==> config.mk <==
export PLATFORM = asap7
export DESIGN_NAME = core_mem_arbiter
export DESIGN_NICKNAME = d
export VERILOG_FILES = /design/src/rtl/core_mem_arbiter.sv
export SDC_FILE = /design/constraint.sdc
export NUM_CORES = 1
export LEC_CHECK = 0
export ABC_AREA = 1
export BUFFER_PORTS_ARGS = -buffer_cell BUFx4_ASAP7_75t_R
export CORE_MARGIN = 2.5
export CORE_UTILIZATION = 50
export CORNER = BC
export DETAILED_ROUTE_END_ITERATION = 16
export PLACE_DENSITY = 0.82
export SLEW_MARGIN = 20
export SYNTH_ARGS = -nofsm -noshare
export SYNTH_HDL_FRONTEND = slang
export SYNTH_SLANG_ARGS = --single-unit
==> constraint.sdc <==
# times in ps, capacitances in fF
create_clock -name clk -period 250 [get_ports clk]
set_clock_uncertainty 20 [all_clocks]
set_input_delay 25 -clock clk [delete_from_list [all_inputs] [get_ports clk]]
set_output_delay 25 -clock clk [all_outputs]
set_load 2 [all_outputs]
==> src/rtl/core_mem_arbiter.sv <==
// ---------------------------------------------------------------------------
// core_mem_arbiter
//
// Round-robin arbiter between CORES per-core cache request ports and a single
// memory request/response port. One byte-wide read or write is granted at a
// time, issued to memory, and its completion (plus read data) is returned to
// the granted core. Exactly one transaction is outstanding at any time.
//
// Parameters:
//   CORES   number of requesting cores (>= 2, any value, not only powers of 2)
//   ADDR_W  byte address width
//   CW      core index width, $clog2(CORES)
//
// Ports:
//   clk              system clock, rising edge
//   rst              synchronous active-low reset
//   core_req_valid   per-core request pending
//   core_req_we      per-core write enable (1 = write, 0 = read)
//   core_req_addr    per-core byte address
//   core_req_wdata   per-core write byte
//   core_req_ready   one-hot accept pulse, request captured on this edge
//   core_resp_valid  one-hot one-cycle completion pulse
//   core_resp_data   read data shared by all cores, valid with core_resp_valid
//   mem_req_valid    request to memory
//   mem_req_ready    memory accepts request
//   mem_req_we       captured write enable
//   mem_req_addr     captured address
//   mem_req_wdata    captured write byte
//   mem_resp_valid   memory completion (reads and writes)
//   mem_resp_data    memory read data
//   busy             arbiter not idle
//   grant_id         index of the current or last granted core
// ---------------------------------------------------------------------------
module core_mem_arbiter #(
    parameter int  CORES  = 3,
    parameter int  ADDR_W = 32,
    localparam int CW     = $clog2(CORES)
) (
    input  logic                          clk,
    input  logic                          rst,
    input  logic [CORES-1:0]              core_req_valid,
    input  logic [CORES-1:0]              core_req_we,
    input  logic [CORES-1:0][ADDR_W-1:0]  core_req_addr,
    input  logic [CORES-1:0][7:0]         core_req_wdata,
    output logic [CORES-1:0]              core_req_ready,
    output logic [CORES-1:0]              core_resp_valid,
    output logic [7:0]                    core_resp_data,
    output logic                          mem_req_valid,
    input  logic                          mem_req_ready,
    output logic                          mem_req_we,
    output logic [ADDR_W-1:0]             mem_req_addr,
    output logic [7:0]                    mem_req_wdata,
    input  logic                          mem_resp_valid,
    input  logic [7:0]                    mem_resp_data,
    output logic                          busy,
    output logic [CW-1:0]                 grant_id
);

    typedef enum logic [1:0] {
        ST_IDLE  = 2'd0,
        ST_ISSUE = 2'd1,
        ST_WAIT  = 2'd2
    } state_t;

    state_t           state;
    state_t           next_state;
    logic [CW-1:0]    rr_ptr;
    logic [CW-1:0]    sel;
    logic             any_valid;
    logic [CORES-1:0] sel_onehot;
    logic             accept;
    logic             complete;

    // Round-robin selection: scan rr_ptr, rr_ptr+1, ... with an explicit
    // modulo-CORES wrap so non-power-of-two core counts never select a
    // nonexistent core.
    always_comb begin : sel_proc
        int idx;
        idx       = 0;
        any_valid = 1'b0;
        sel       = '0;
        for (int i = 0; i < CORES; i++) begin
            idx = int'(rr_ptr) + i;
            if (idx >= CORES) begin
                idx = idx - CORES;
            end
            if (!any_valid && core_req_valid[idx]) begin
                any_valid = 1'b1;
                sel       = CW'(idx);
            end
        end
    end

    assign sel_onehot = {{(CORES-1){1'b0}}, 1'b1} << sel;

    // State register.
    always_ff @(posedge clk) begin
        if (!rst) begin
            state <= ST_IDLE;
        end else begin
            state <= next_state;
        end
    end

    // Next-state logic and the combinational accept pulse. Ready is gated by
    // rst so no core believes its request was taken during reset.
    always_comb begin
        next_state     = state;
        core_req_ready = '0;
        accept         = 1'b0;
        complete       = 1'b0;
        case (state)
            ST_IDLE: begin
                if (rst && any_valid) begin
                    accept         = 1'b1;
                    core_req_ready = sel_onehot;
                    next_state     = ST_ISSUE;
                end
            end
            ST_ISSUE: begin
                if (mem_req_ready) begin
                    next_state = ST_WAIT;
                end
            end
            ST_WAIT: begin
                if (mem_resp_valid) begin
                    complete   = 1'b1;
                    next_state = ST_IDLE;
                end
            end
            default: begin
                next_state = ST_IDLE;
            end
        endcase
    end

    // Datapath: request fields are captured only on an accept edge so they
    // stay stable however the requesters behave during ISSUE/WAIT. The
    // completion pulse is registered, landing one cycle after mem_resp_valid.
    always_ff @(posedge clk) begin
        if (!rst) begin
            rr_ptr          <= '0;
            grant_id        <= '0;
            mem_req_we      <= 1'b0;
            mem_req_addr    <= '0;
            mem_req_wdata   <= '0;
            core_resp_valid <= '0;
            core_resp_data  <= '0;
        end else begin
            core_resp_valid <= '0;
            if (accept) begin
                grant_id      <= sel;
                mem_req_we    <= core_req_we[sel];
                mem_req_addr  <= core_req_addr[sel];
                mem_req_wdata <= core_req_wdata[sel];
                rr_ptr        <= (sel == CW'(CORES - 1)) ? '0 : sel + 1'b1;
            end
            if (complete) begin
                core_resp_valid <= {{(CORES-1){1'b0}}, 1'b1} << grant_id;
                core_resp_data  <= mem_resp_data;
            end
        end
    end

    assign mem_req_valid = (state == ST_ISSUE);
    assign busy          = (state != ST_IDLE);

endmodule

# [After elaboration in Yosys (flattened, before gate mapping)]
# Index checks and enable logic that the tools add are counted.
# W data, S select, Z words.
[word_totals] regBits=58 latch_bits=0 mem_bits_rw=0 mem_bits_ro=0 inputBits=138 output_inout_bits=59 mem_count=0
[op_classes] n_addsub=6 multipliers=0 n_div=0 n_lt_le_gt_ge=7 n_eq_ne=6 shifts=2 mux=35 n_bitwise=0 n_reduce_logical=9
[ops] operator="$mux W32" count=4
[ops] operator="$lt A32 B4 Y1 const B" count=3
[ops] operator="$bmux W32 S2" count=1
[ops] operator="$bmux W8 S2" count=1
[ops] operator="$mux W1" count=14
[ops] operator="$mux W2" count=7
[ops] operator="$bmux W1 S2" count=4
[ops] operator="$mux W8" count=1
[ops] operator="$sub A3 B2 Y4 const B" count=2
[ops] operator="$ge A3 B2 Y1 const B" count=2
[ops] operator="$mux W3" count=2
[ops] operator="$pmux W2 S3" count=1
[ops] operator="$shl A1 B2 Y3 const A" count=2
[ops] operator="$eq A2 B2 Y1 const B" count=2
[ops] operator="$ne A2 B2 Y1 const B" count=2
[ops] operator="$add A2 B1 Y3 const B" count=1
[ops] operator="$add A2 B2 Y3 const B" count=1
[ops] operator="$logic_and A1 B1 Y1" count=3
[ops] operator="$lt A2 B3 Y1 const B" count=1
[ops] operator="$reduce_and A3 Y1" count=1
[ops] operator="$sub A2 B2 Y3 const B" count=1
[ops] operator="$add A2 B1 Y2 const B" count=1
[ops] operator="$eq A2 B1 Y1 const B" count=1
[ops] operator="$ge A2 B2 Y1 const B" count=1
[ops] operator="other kinds (5)" count=6

# [Depth between registers and ports, before layout]
# Gate-level depths: netlist (run 1).
[depth] ltp_word=15 ltp_mapped=13

# [Worst setup path before layout (run 1)]
# Ideal clock, no wire load.
[synth_path] path_type="reg2out" startpoint="register rr_ptr[1]" endpoint="output core_req_ready[0]" arrival_time_ps=193.3 setup_slack_ps=11.7 path_stages_with_launch=11 n_path_buf=1 path_cell_list="DFFHQNx1 > BUFx6f > XOR2x1 > NOR2x1 > INVx1 > NAND2x1 > NAND2x1 > OAI21x1 > NOR3x2 > NAND2x1 > INVx1"
[synth_via] elab_chain_len=15 word_cells_on_any_way=34
[synth_lines] item="from (decl)" line_no="67" source="logic [CW-1:0] rr_ptr;"
[synth_lines] item="from (signal assigned)" line_no="156" source="rr_ptr <= (sel == CW'(CORES - 1)) ? '0 : sel + 1'b1;"
[synth_lines] item="parallel branches: the longest is 13 deep, another holds $sub A3 B2 Y4"
[synth_lines] item="$mux W3 (*)" line_no="114" source="if (rst && any_valid) begin"
[synth_lines] item="$mux W3 (*)" line_no="112" source="case (state)"
[synth_lines] item="to (decl)" line_no="45" source="output logic [CORES-1:0] core_req_ready,"
# Every way passes the cells marked *. The select of a mux whose other input is x is not followed.

# [Worst setup path after layout (run 1)]
# Ends and elaborated chain as after synthesis.

==> results of run 1 <==
area by class of cell:
type / instances / area (sq um)
Timing Repair Buffer: 433 / 40.3
Multi-Input combinational cell: 313 / 36.6
Fill cell: 454 / 19.7
Sequential cell: 57 / 16.6
Inverter: 157 / 7.00
Tap cell: 82 / 2.39
Clock buffer: 12 / 1.39
Clock inverter: 4 / 0.292
tightest hold or removal path, cell delays in order:
cell and delay [ps]:
BUFx2 10, BUFx4 17, INVx1 6, AOI21x1 6, OAI21x1 9, AOI21x1 7
final timing paths:
path / startpoint / to / slack [ps]
worst max-delay path: rr_ptr[1] / core_req_ready[0] / -35
worst min-delay path: core_req_wdata[11] / mem_req_wdata[3] / 2
worst min register to register: grant_id[1] / core_resp_valid[0] / 25
worst max register to register: rr_ptr[0] / mem_req_addr[1] / -19
metrics by stage:
stage | instance area [sq um] | hold slack [ps] | util, %
3_5_place_dp | 85.7 | 26.6 | 68.9
5_1_grt | 105 | 0.400 | 84.1
3_3_place_gp | 85.7 | 26.6 | 68.9
4_1_cts | 101 | -3.73 | 81.2
2_1_floorplan | 63.9 | 9.62 | -
6_report | 105 | 1.87 | 84.1
power groups by stage:
stage | Clock, uW | Combinational [uW] | Sequential (uW)
5_1_grt | 294 | 784 | 437
3_3_place_gp | 0 | 639 | 445
3_5_place_dp | 0 | 646 | 446
4_1_cts | 281 | 719 | 435
6_report | 281 | 755 | 435
2_1_floorplan | 0 | 454 | 443
synth_stat cells (all sizes together):
cell type  instances
AOI211             1
OAI21             43
NAND2             11
NAND3              2
INV              157
AOI21            127
AO21               2
DFFHQN            57
OA21              17
AO32               1
AND5               2
BUF               39
XOR2               1
AND2               4
NOR2              54
AND3               6
NOR3              42
kinds of logic after synthesis:
| kind of cell | Yosys count | synth area share, % |
|---|---|---|
| buf+inv | 196 | 17.1 |
| compound gates | 191 | 34.5 |
| simple gates | 121 | 22.1 |
| flops | 57 | 26.0 |
| xor+xnor | 1 | 0.274 |
registers in the layout (all words and copies together) (netlist names):
name	flops
mem_req_addr	32
core_resp_data	8
grant_id	1
mem_req_we	1
core_resp_valid	3
rr_ptr	2
mem_req_wdata	8
state	2
metal layers:
layer | part of all wire [%] | track usage, % | wire length [um]
M2 | 29 | 17.0 | 655
M3 | 49 | 19.3 | 1100
M4 | 13 | 4.62 | 293
M5 | 8.8 | 5.65 | 198
M6 | 0 | 0 | 0
M7 | 0 | 0 | 0
repair_timing:
item,CTS,global route
hold buffers,171,23
gates resized for setup,13,18
hold endpoints to repair,55,22
pin swaps,7,12
setup buffers,6,10
gates cloned,0,3
endpoints found under the setup margin,27,44
==> results.py, run 1 <==
metrics = {
    "yosys": {
        "yosysTopAreaCell": "DFFHQNx1",
        "synth_fp_nets": 704,
        "syn_inst": 566,
        "synth-seq-cells": 57,
        "ys_seq_area_share_pct": 26.0,
        "synth.distinct_cells": 26,
        "yosysWarnings": 1,
        "syn_area_per_cell_sq_um": 0.113,
        "synth.area.top_cells": "DFFHQNx1, AOI21x1, INVx1, NOR3x1, OAI21x1",
        "netlist_area_sq_um": 63.9,
        "yosysTopAreaCellShare_pct": 26.0,
    },
    "worst_setup_path": {
        "crit_arrival_ps": 240,
        "cp.required_ps": 205,
        "worstSetupPathType": "flip-flop to primary output",
        "critPathTopFamily": "simple AND/OR/NAND/NOR gates",
        "max_stage_delay_ps": 41,
        "r2r_cells": 12,
        "critPathLaunchType": "flip-flop",
        "cp_max_fo": 6,
        "worst-path-buf-inv": 5,
        "path_cells": "BUFx6f, XOR2x1, NOR2x1, NOR2x1, INVx1, NOR2x1, AOI21x1, NAND2x1, INVx1, NAND2x1, INVx1, BUFx4f",
        "cpMaxStageDelayCell": "DFFHQNx1",
        "crit_path_end_kind": "primary output",
        "critical_path_depth": 12,
    },
    "finish": {
        "n_antenna_cell": 0,
        "final_nets": 1109,
        "area_growth_pct": 63.7,
        "mostFrequentLayoutCell": "BUFx4",
        "drive_gt1_share_pct": 49.2,
        "final_cell_mix": "BUFx4, BUFx2, INVx1",
        "layoutNonFillerInstCount": 1058,
    },
    "clock_tree": {
        "htreeDepth": 3,
        "root_buffer": "BUFx4",
        "clk_pin_slew_ps": 16,
        "cts_buffers": 9,
        "cts_tree": "done",
        "clock_sinks": 57,
        "worstSkewPairLatency_ps": 46,
        "clockBufferDepth": 2,
    },
    "floorplanning": {
        "ios": 197,
        "die_y_um": 16.3,
        "dieArea_sq_um": 266,
        "dieWidth_um": 16.3,
        "core-area_sq_um": 124,
        "num_rows": 41,
        "initial_core_util_pct": 51.4,
    },
    "drt": {
        "vias_per_cell": 6.05,
        "wl_per_cell_um": 2.13,
        "drt-pass1-iter-count": 3,
        "vias": 6403,
        "drt_iter0_markers": 104,
        "drc": 0,
        "drt-total-wl_um": 2250,
        "ant_nets": 0,
    },
    "place": {
        "place_ws_ps": 4.00,
        "globalplace.congestion": 0.569,
        "io_buffers": 196,
        "place_hpwl_um": 1540,
        "dp.cells": 831,
    },
    "run_status": {
        "status": "complete, but fails checks",
        "violations": "setup timing",
    },
    "timing": {
        "finalCriticalPeriod_ps": 285,
        "final-hold-violation-count": 0,
        "relSlewSlack_pct": 48.3,
        "setup_viol": 45,
        "setup_tns_ps": -679,
        "max_freq_mhz": 3510,
        "worst_slew_pin_slew_ps": 166,
        "maxSlewViolCount": 0,
        "fin_ws_ps": -34.8,
        "fin_crit_sh_pct": 114,
        "rsz0062_at_grt": "yes",
    },
    "power_and_ir_drop": {
        "switching_share_pct": 37.6,
        "pwr-share-comb_pct": 51.3,
        "power.switching_uw": 554,
        "pwr-share-seq_pct": 29.6,
        "ir_worst_vdd_uv": 7770,
        "power-per-cell-area_nw_per_um2": 14100,
        "intPower_uw": 918,
        "power_uw": 1470,
        "clock_power_share_pct": 19.1,
        "p_leak_uw": 0.0674,
    },
    "job": {
        "drv_cap": 0,
    },
    "global_routing": {
        "grt_usage_pct": 9.50,
        "grt_max_degree": 44,
        "gr-total-overflow": 0,
        "first_global_vias": 6357,
        "grt_pass1_wl_um": 3220,
    },
    "hold_path": {
        "holdPathStages": 6,
        "hold_class": "primary input to flip-flop",
    },
}
Note: power is estimated with default switching activity, not from simulation.
==> run 2: changes to the inputs <==
CELL_PAD_IN_SITES_DETAIL_PLACEMENT = 1   (was default)
CELL_PAD_IN_SITES_GLOBAL_PLACEMENT = 1   (was default)
CORE_UTILIZATION = 37   (was 50)
PLACE_DENSITY = default   (was 0.82)
PLACE_DENSITY_LB_ADDON = 0.1   (was default)
==> results.py, run 2 (synthesis gave the netlist of run 1 again) <==
metrics = {
    "power_and_ir_drop": {
        "clock_power_share_pct": 23.6,
        "power.switching_uw": 568,
        "intPower_uw": 1030,
        "switching_share_pct": 35.6,
        "pwr-share-comb_pct": 49.2,
        "p_leak_uw": 0.0701,
        "pwr-share-seq_pct": 27.2,
        "ir_worst_vdd_uv": 4660,
        "power-per-cell-area_nw_per_um2": 14900,
        "power_uw": 1600,
    },
    "worst_setup_path": {
        "path_cells": "BUFx6f, XOR2x1, NOR2x1, NOR2x1, BUFx3, NAND2x1, OAI21x1, NOR3x2, NAND2x1, INVx1, BUFx4f",
        "reg2reg_slack_ps": -32,
        "max_stage_delay_ps": 46,
        "critPathLaunchType": "flip-flop",
        "crit_arrival_ps": 242,
        "worstSetupPathType": "flip-flop to primary output",
        "crit_path_end_kind": "primary output",
        "cp_max_fo": 3,
        "cpMaxStageDelayCell": "DFFHQNx2",
        "cp.required_ps": 205,
    },
    "timing": {
        "fin_ws_ps": -37.2,
        "max_freq_mhz": 3480,
        "fin_hold_ws_ps": 1.34,
        "rsz0062_at_grt": "yes",
        "final-hold-violation-count": 0,
        "maxSlewViolCount": 0,
        "setup_tns_ps": -967,
        "fin_crit_sh_pct": 115,
        "finalCriticalPeriod_ps": 287,
        "setup_viol": 45,
        "relSlewSlack_pct": 18.5,
        "worst_slew_pin_slew_ps": 261,
    },
    "finish": {
        "largest_register": "mem_req_addr",
        "reg_top3": "mem_req_addr x32, core_resp_data x8, mem_req_wdata x8",
        "final_cell_mix": "BUFx2, BUFx4, INVx1",
        "area_growth_pct": 68.4,
        "final_nets": 1128,
        "final_util_pct": 64.9,
        "drive_gt1_share_pct": 50.1,
        "largest_register_ffs": 32,
        "mostFrequentLayoutCell": "BUFx2",
        "layoutNonFillerInstCount": 1088,
        "n_antenna_cell": 0,
    },
    "place": {
        "dp.cells": 851,
        "place_hpwl_um": 1690,
        "io_buffers": 196,
        "globalplace.congestion": 0.574,
    },
    "drt": {
        "drt_iter0_markers": 85,
        "drc": 0,
        "wl_m2_um": 876,
        "vias_per_cell": 5.98,
        "drt-pass1-iter-count": 4,
        "ant_nets": 0,
        "m3_wirelength_um": 1280,
        "routed-wl-m4_um": 270,
        "wl_per_cell_um": 2.42,
        "vias": 6511,
        "drt-total-wl_um": 2630,
    },
    "floorplanning": {
        "ios": 197,
        "dieWidth_um": 18.1,
        "die_y_um": 18.1,
        "num_rows": 47,
        "core-area_sq_um": 166,
        "initial_core_util_pct": 38.5,
        "dieArea_sq_um": 329,
    },
    "clock_tree": {
        "clockBufferDepth": 2,
        "cts_tree": "done",
        "htreeDepth": 3,
        "cts_buffers": 9,
        "clock_sinks": 57,
        "root_buffer": "BUFx4",
        "worstSkewPairLatency_ps": 46,
        "clk_pin_slew_ps": 18,
    },
    "run_status": {
        "status": "complete, but fails checks",
        "violations": "setup timing",
    },
    "global_routing": {
        "grt_usage_pct": 9.08,
        "grt_max_degree": 44,
        "first_global_vias": 6739,
        "grt_pass1_wl_um": 3700,
        "gr-total-overflow": 0,
    },
    "hold_path": {
        "hold_class": "primary input to flip-flop",
    },
    "job": {
        "drv_cap": 0,
    },
}
[run 2: cell count changes in the layout (fill, tap and decap cells not counted), sizes merged]
cell / before / now
BUF: 445 / 465
INV: 161 / 159
[run 2: power by group through the flow]
stage / Combinational (uW) / Clock (uW) / Sequential, uW
global placement: 658 / 0 / 447
detailed placement: 666 / 0 / 447
finish: 787 / 377 / 435
global route: 818 / 391 / 437
CTS: 758 / 381 / 434
floorplan: 454 / 0 / 443
[run 2: per-stage QoR]
stage	instance area (sq um)	worst slack, ps
after CTS	105	-40.2
after global routing	108	-49.9
after detailed placement	87.0	-5.09
after global placement	87.0	0.935
after floorplan	63.9	11.7
final	108	-37.2
[run 2: cell type report]
type	instances	area [sq um]
flip-flops and latches	57	16.6
clock inverters	2	0.146
inverters	157	6.98
clock buffers	13	2.14
multi-input cells	313	36.6
fillers	1372	58.3
repair buffers	452	42.4
well taps	94	2.74
[run 2: worst max-delay path, delay by kind of cell (launching register included)]
family	cells	cell delay, ps
and+or+nand+nor	5	56
buffers and inverters	4	53
DFF	1	46
xor gates and xnor gates	1	22
AOI/OAI and AO/OA	1	16
[run 2: routing by layer]
| metal | global-route usage [%] | share of wire (%) |
|---|---|---|
| M2 | 16.2 | 33 |
| M3 | 18.6 | 49 |
| M4 | 5.26 | 10 |
| M5 | 4.35 | 7.7 |
| M6 | 0 | 0 |
| M7 | 0 | 0 |
[run 2: what timing repair did]
item / CTS / global route
cloned: 4 / 1
resized for setup: 27 / 10
endpoints found under the setup margin: 43 / 45
pin swaps: 7 / 9
endpoints found under the hold margin: 55 / 27
hold buffers: 177 / 28
setup buffers: 11 / 4
[run 2: path summary, 6_finish.rpt]
path	startpoint	to	cells past startpoint
worst min-delay path	core_req_wdata[22]	mem_req_wdata[6]	5
worst min register to register	grant_id[1]	core_resp_valid[1]	1
worst max register to register	rr_ptr[1]	mem_req_addr[26]	15
worst max-delay path	rr_ptr[1]	core_req_ready[0]	11
==> run 3: changes to the inputs <==
CORE_UTILIZATION = 40   (was 37)
clock period = 340 ps   (was 250 ps; I/O delays follow)
==> results.py, run 3 (synthesis gave the netlist of run 1 again) <==
metrics = {
    "hold_path": {
        "hold_class": "primary input to flip-flop",
    },
    "global_routing": {
        "first_global_vias": 6371,
        "grt_usage_pct": 8.76,
        "grt_pass1_wl_um": 3360,
        "grt_max_degree": 44,
        "gr-total-overflow": 0,
    },
    "worst_setup_path": {
        "path_cells": "INVx2, NAND3x1, NAND2x1, NOR2x1, INVx1, NOR2x1, AOI21x1, NAND2x1, INVx1, NAND2x1, INVx1, BUFx4",
        "cp.required_ps": 286,
        "crit_arrival_ps": 264,
        "cpMaxStageDelayCell": "DFFHQNx2",
        "cp_max_fo": 7,
        "max_stage_delay_ps": 60,
        "worstSetupPathType": "flip-flop to primary output",
        "worst-path-buf-inv": 5,
        "critPathLaunchType": "flip-flop",
        "critPathTopFamily": "simple AND/OR/NAND/NOR gates",
        "crit_path_end_kind": "primary output",
    },
    "finish": {
        "layoutNonFillerInstCount": 992,
        "final_cell_mix": "BUFx4, INVx1, BUFx2",
        "reg_top3": "mem_req_addr x32, core_resp_data x8, mem_req_wdata x8",
        "mostFrequentLayoutCell": "BUFx4",
        "n_antenna_cell": 0,
        "area_growth_pct": 52.3,
        "drive_gt1_share_pct": 44.9,
        "largest_register_ffs": 32,
        "largest_register": "mem_req_addr",
        "final_util_pct": 62.3,
        "final_nets": 1033,
    },
    "drt": {
        "ant_nets": 0,
        "drc": 0,
        "drt-pass1-iter-count": 3,
        "wl_per_cell_um": 2.23,
        "m3_wirelength_um": 1030,
        "drt-total-wl_um": 2210,
        "routed-wl-m4_um": 253,
        "vias_per_cell": 6.00,
        "wl_m2_um": 722,
        "drt_iter0_markers": 105,
        "vias": 5951,
    },
    "timing": {
        "worst_slew_pin_slew_ps": 209,
        "relSlewSlack_pct": 34.7,
        "final-hold-violation-count": 0,
        "max_freq_mhz": 3150,
        "finalCriticalPeriod_ps": 318,
        "rsz0062_at_grt": "no",
        "setup_viol": 0,
        "setup_tns_ps": 0,
        "maxSlewViolCount": 0,
        "fin_crit_sh_pct": 93.4,
    },
    "place": {
        "place_hpwl_um": 1590,
        "globalplace.congestion": 0.582,
        "io_buffers": 196,
        "dp.cells": 828,
    },
    "floorplanning": {
        "initial_core_util_pct": 40.9,
        "die_y_um": 17.6,
        "dieWidth_um": 17.6,
        "core-area_sq_um": 156,
        "num_rows": 46,
        "ios": 197,
        "dieArea_sq_um": 311,
    },
    "clock_tree": {
        "htreeDepth": 3,
        "clk_pin_slew_ps": 17,
        "cts_buffers": 9,
        "worstSkewPairLatency_ps": 47,
        "clock_sinks": 57,
        "cts_tree": "done",
        "postCtsSetupBuffers": 0,
        "clockBufferDepth": 2,
        "root_buffer": "BUFx4",
    },
    "power_and_ir_drop": {
        "p_leak_uw": 0.0600,
        "ir_worst_vdd_uv": 3710,
        "power-per-cell-area_nw_per_um2": 11400,
        "power_uw": 1110,
    },
    "run_status": {
        "status": "finished, final reports clean",
    },
    "job": {
        "drv_cap": 0,
    },
}
## run 3: cell types whose count changed in the layout (fill, tap and decap cells not counted)
cell	before	now
BUFx24	3	2
NOR2x1	53	54
BUFx4	202	205
BUFx12f	9	0
BUFx3	24	9
BUFx4f	4	0
BUFx6f	17	4
NOR2x2	1	0
INVx4	0	1
BUFx2	205	148
DFFHQNx1	56	55
DFFHQNx2	1	2
INVx3	2	3
## run 3: final cells by class
cell class | count | area [sq um]
well taps | 92 | 2.68
fillers | 1310 | 59.0
multi-input cells | 313 | 36.5
flip-flops and latches | 57 | 16.7
clock inverters | 4 | 0.321
repair buffers | 357 | 32.2
clock buffers | 12 | 2.03
inverters | 157 | 6.97
## run 3: metrics by stage
step	cell area (sq um)	hold slack (ps)	worst slack, ps
floorplan	63.9	18.6	92.7
global placement	84.1	29.4	52.2
detailed placement	84.1	30.1	46.7
CTS	97.3	1.40	8.97
global route	97.3	4.64	9.16
finish	97.3	6.88	22.4
## run 3: power breakdown
| group | switching [uW] | internal [uW] |
|---|---|---|
| registers | 23.3 | 299 |
| logic | 267 | 240 |
| clock network | 113 | 167 |
| total | 403 | 706 |
## run 3: per-layer routing
metal  GRT usage (%)  vias up
M2              15.4     3091
M5              4.90        4
M3              17.7      316
M6                 0        2
M1                 -     2409
M7                 0        -
M4              4.88      129
## run 3: tightest hold or removal path, delay by kind of cell
family,cells,cell delay [ps]
buf+inv,2,34
simple gates,1,17
## run 3: worst paths after layout
path                            depth (start not counted)   startpoint                end  slack (ps)
worst max-delay path                                   12    rr_ptr[0]  core_req_ready[0]          22
worst min register to register                          1  grant_id[1]        grant_id[1]          30
worst min-delay path                                    3          rst           state[1]           7
worst max register to register                         12    rr_ptr[0]   mem_req_addr[18]          37
## run 3: repair_timing
action                                  4_1_cts  5_1_grt
endpoints found under the setup margin        0        1
hold endpoints to repair                     52        0
gates resized for setup                       0        2
hold buffers                                148        0
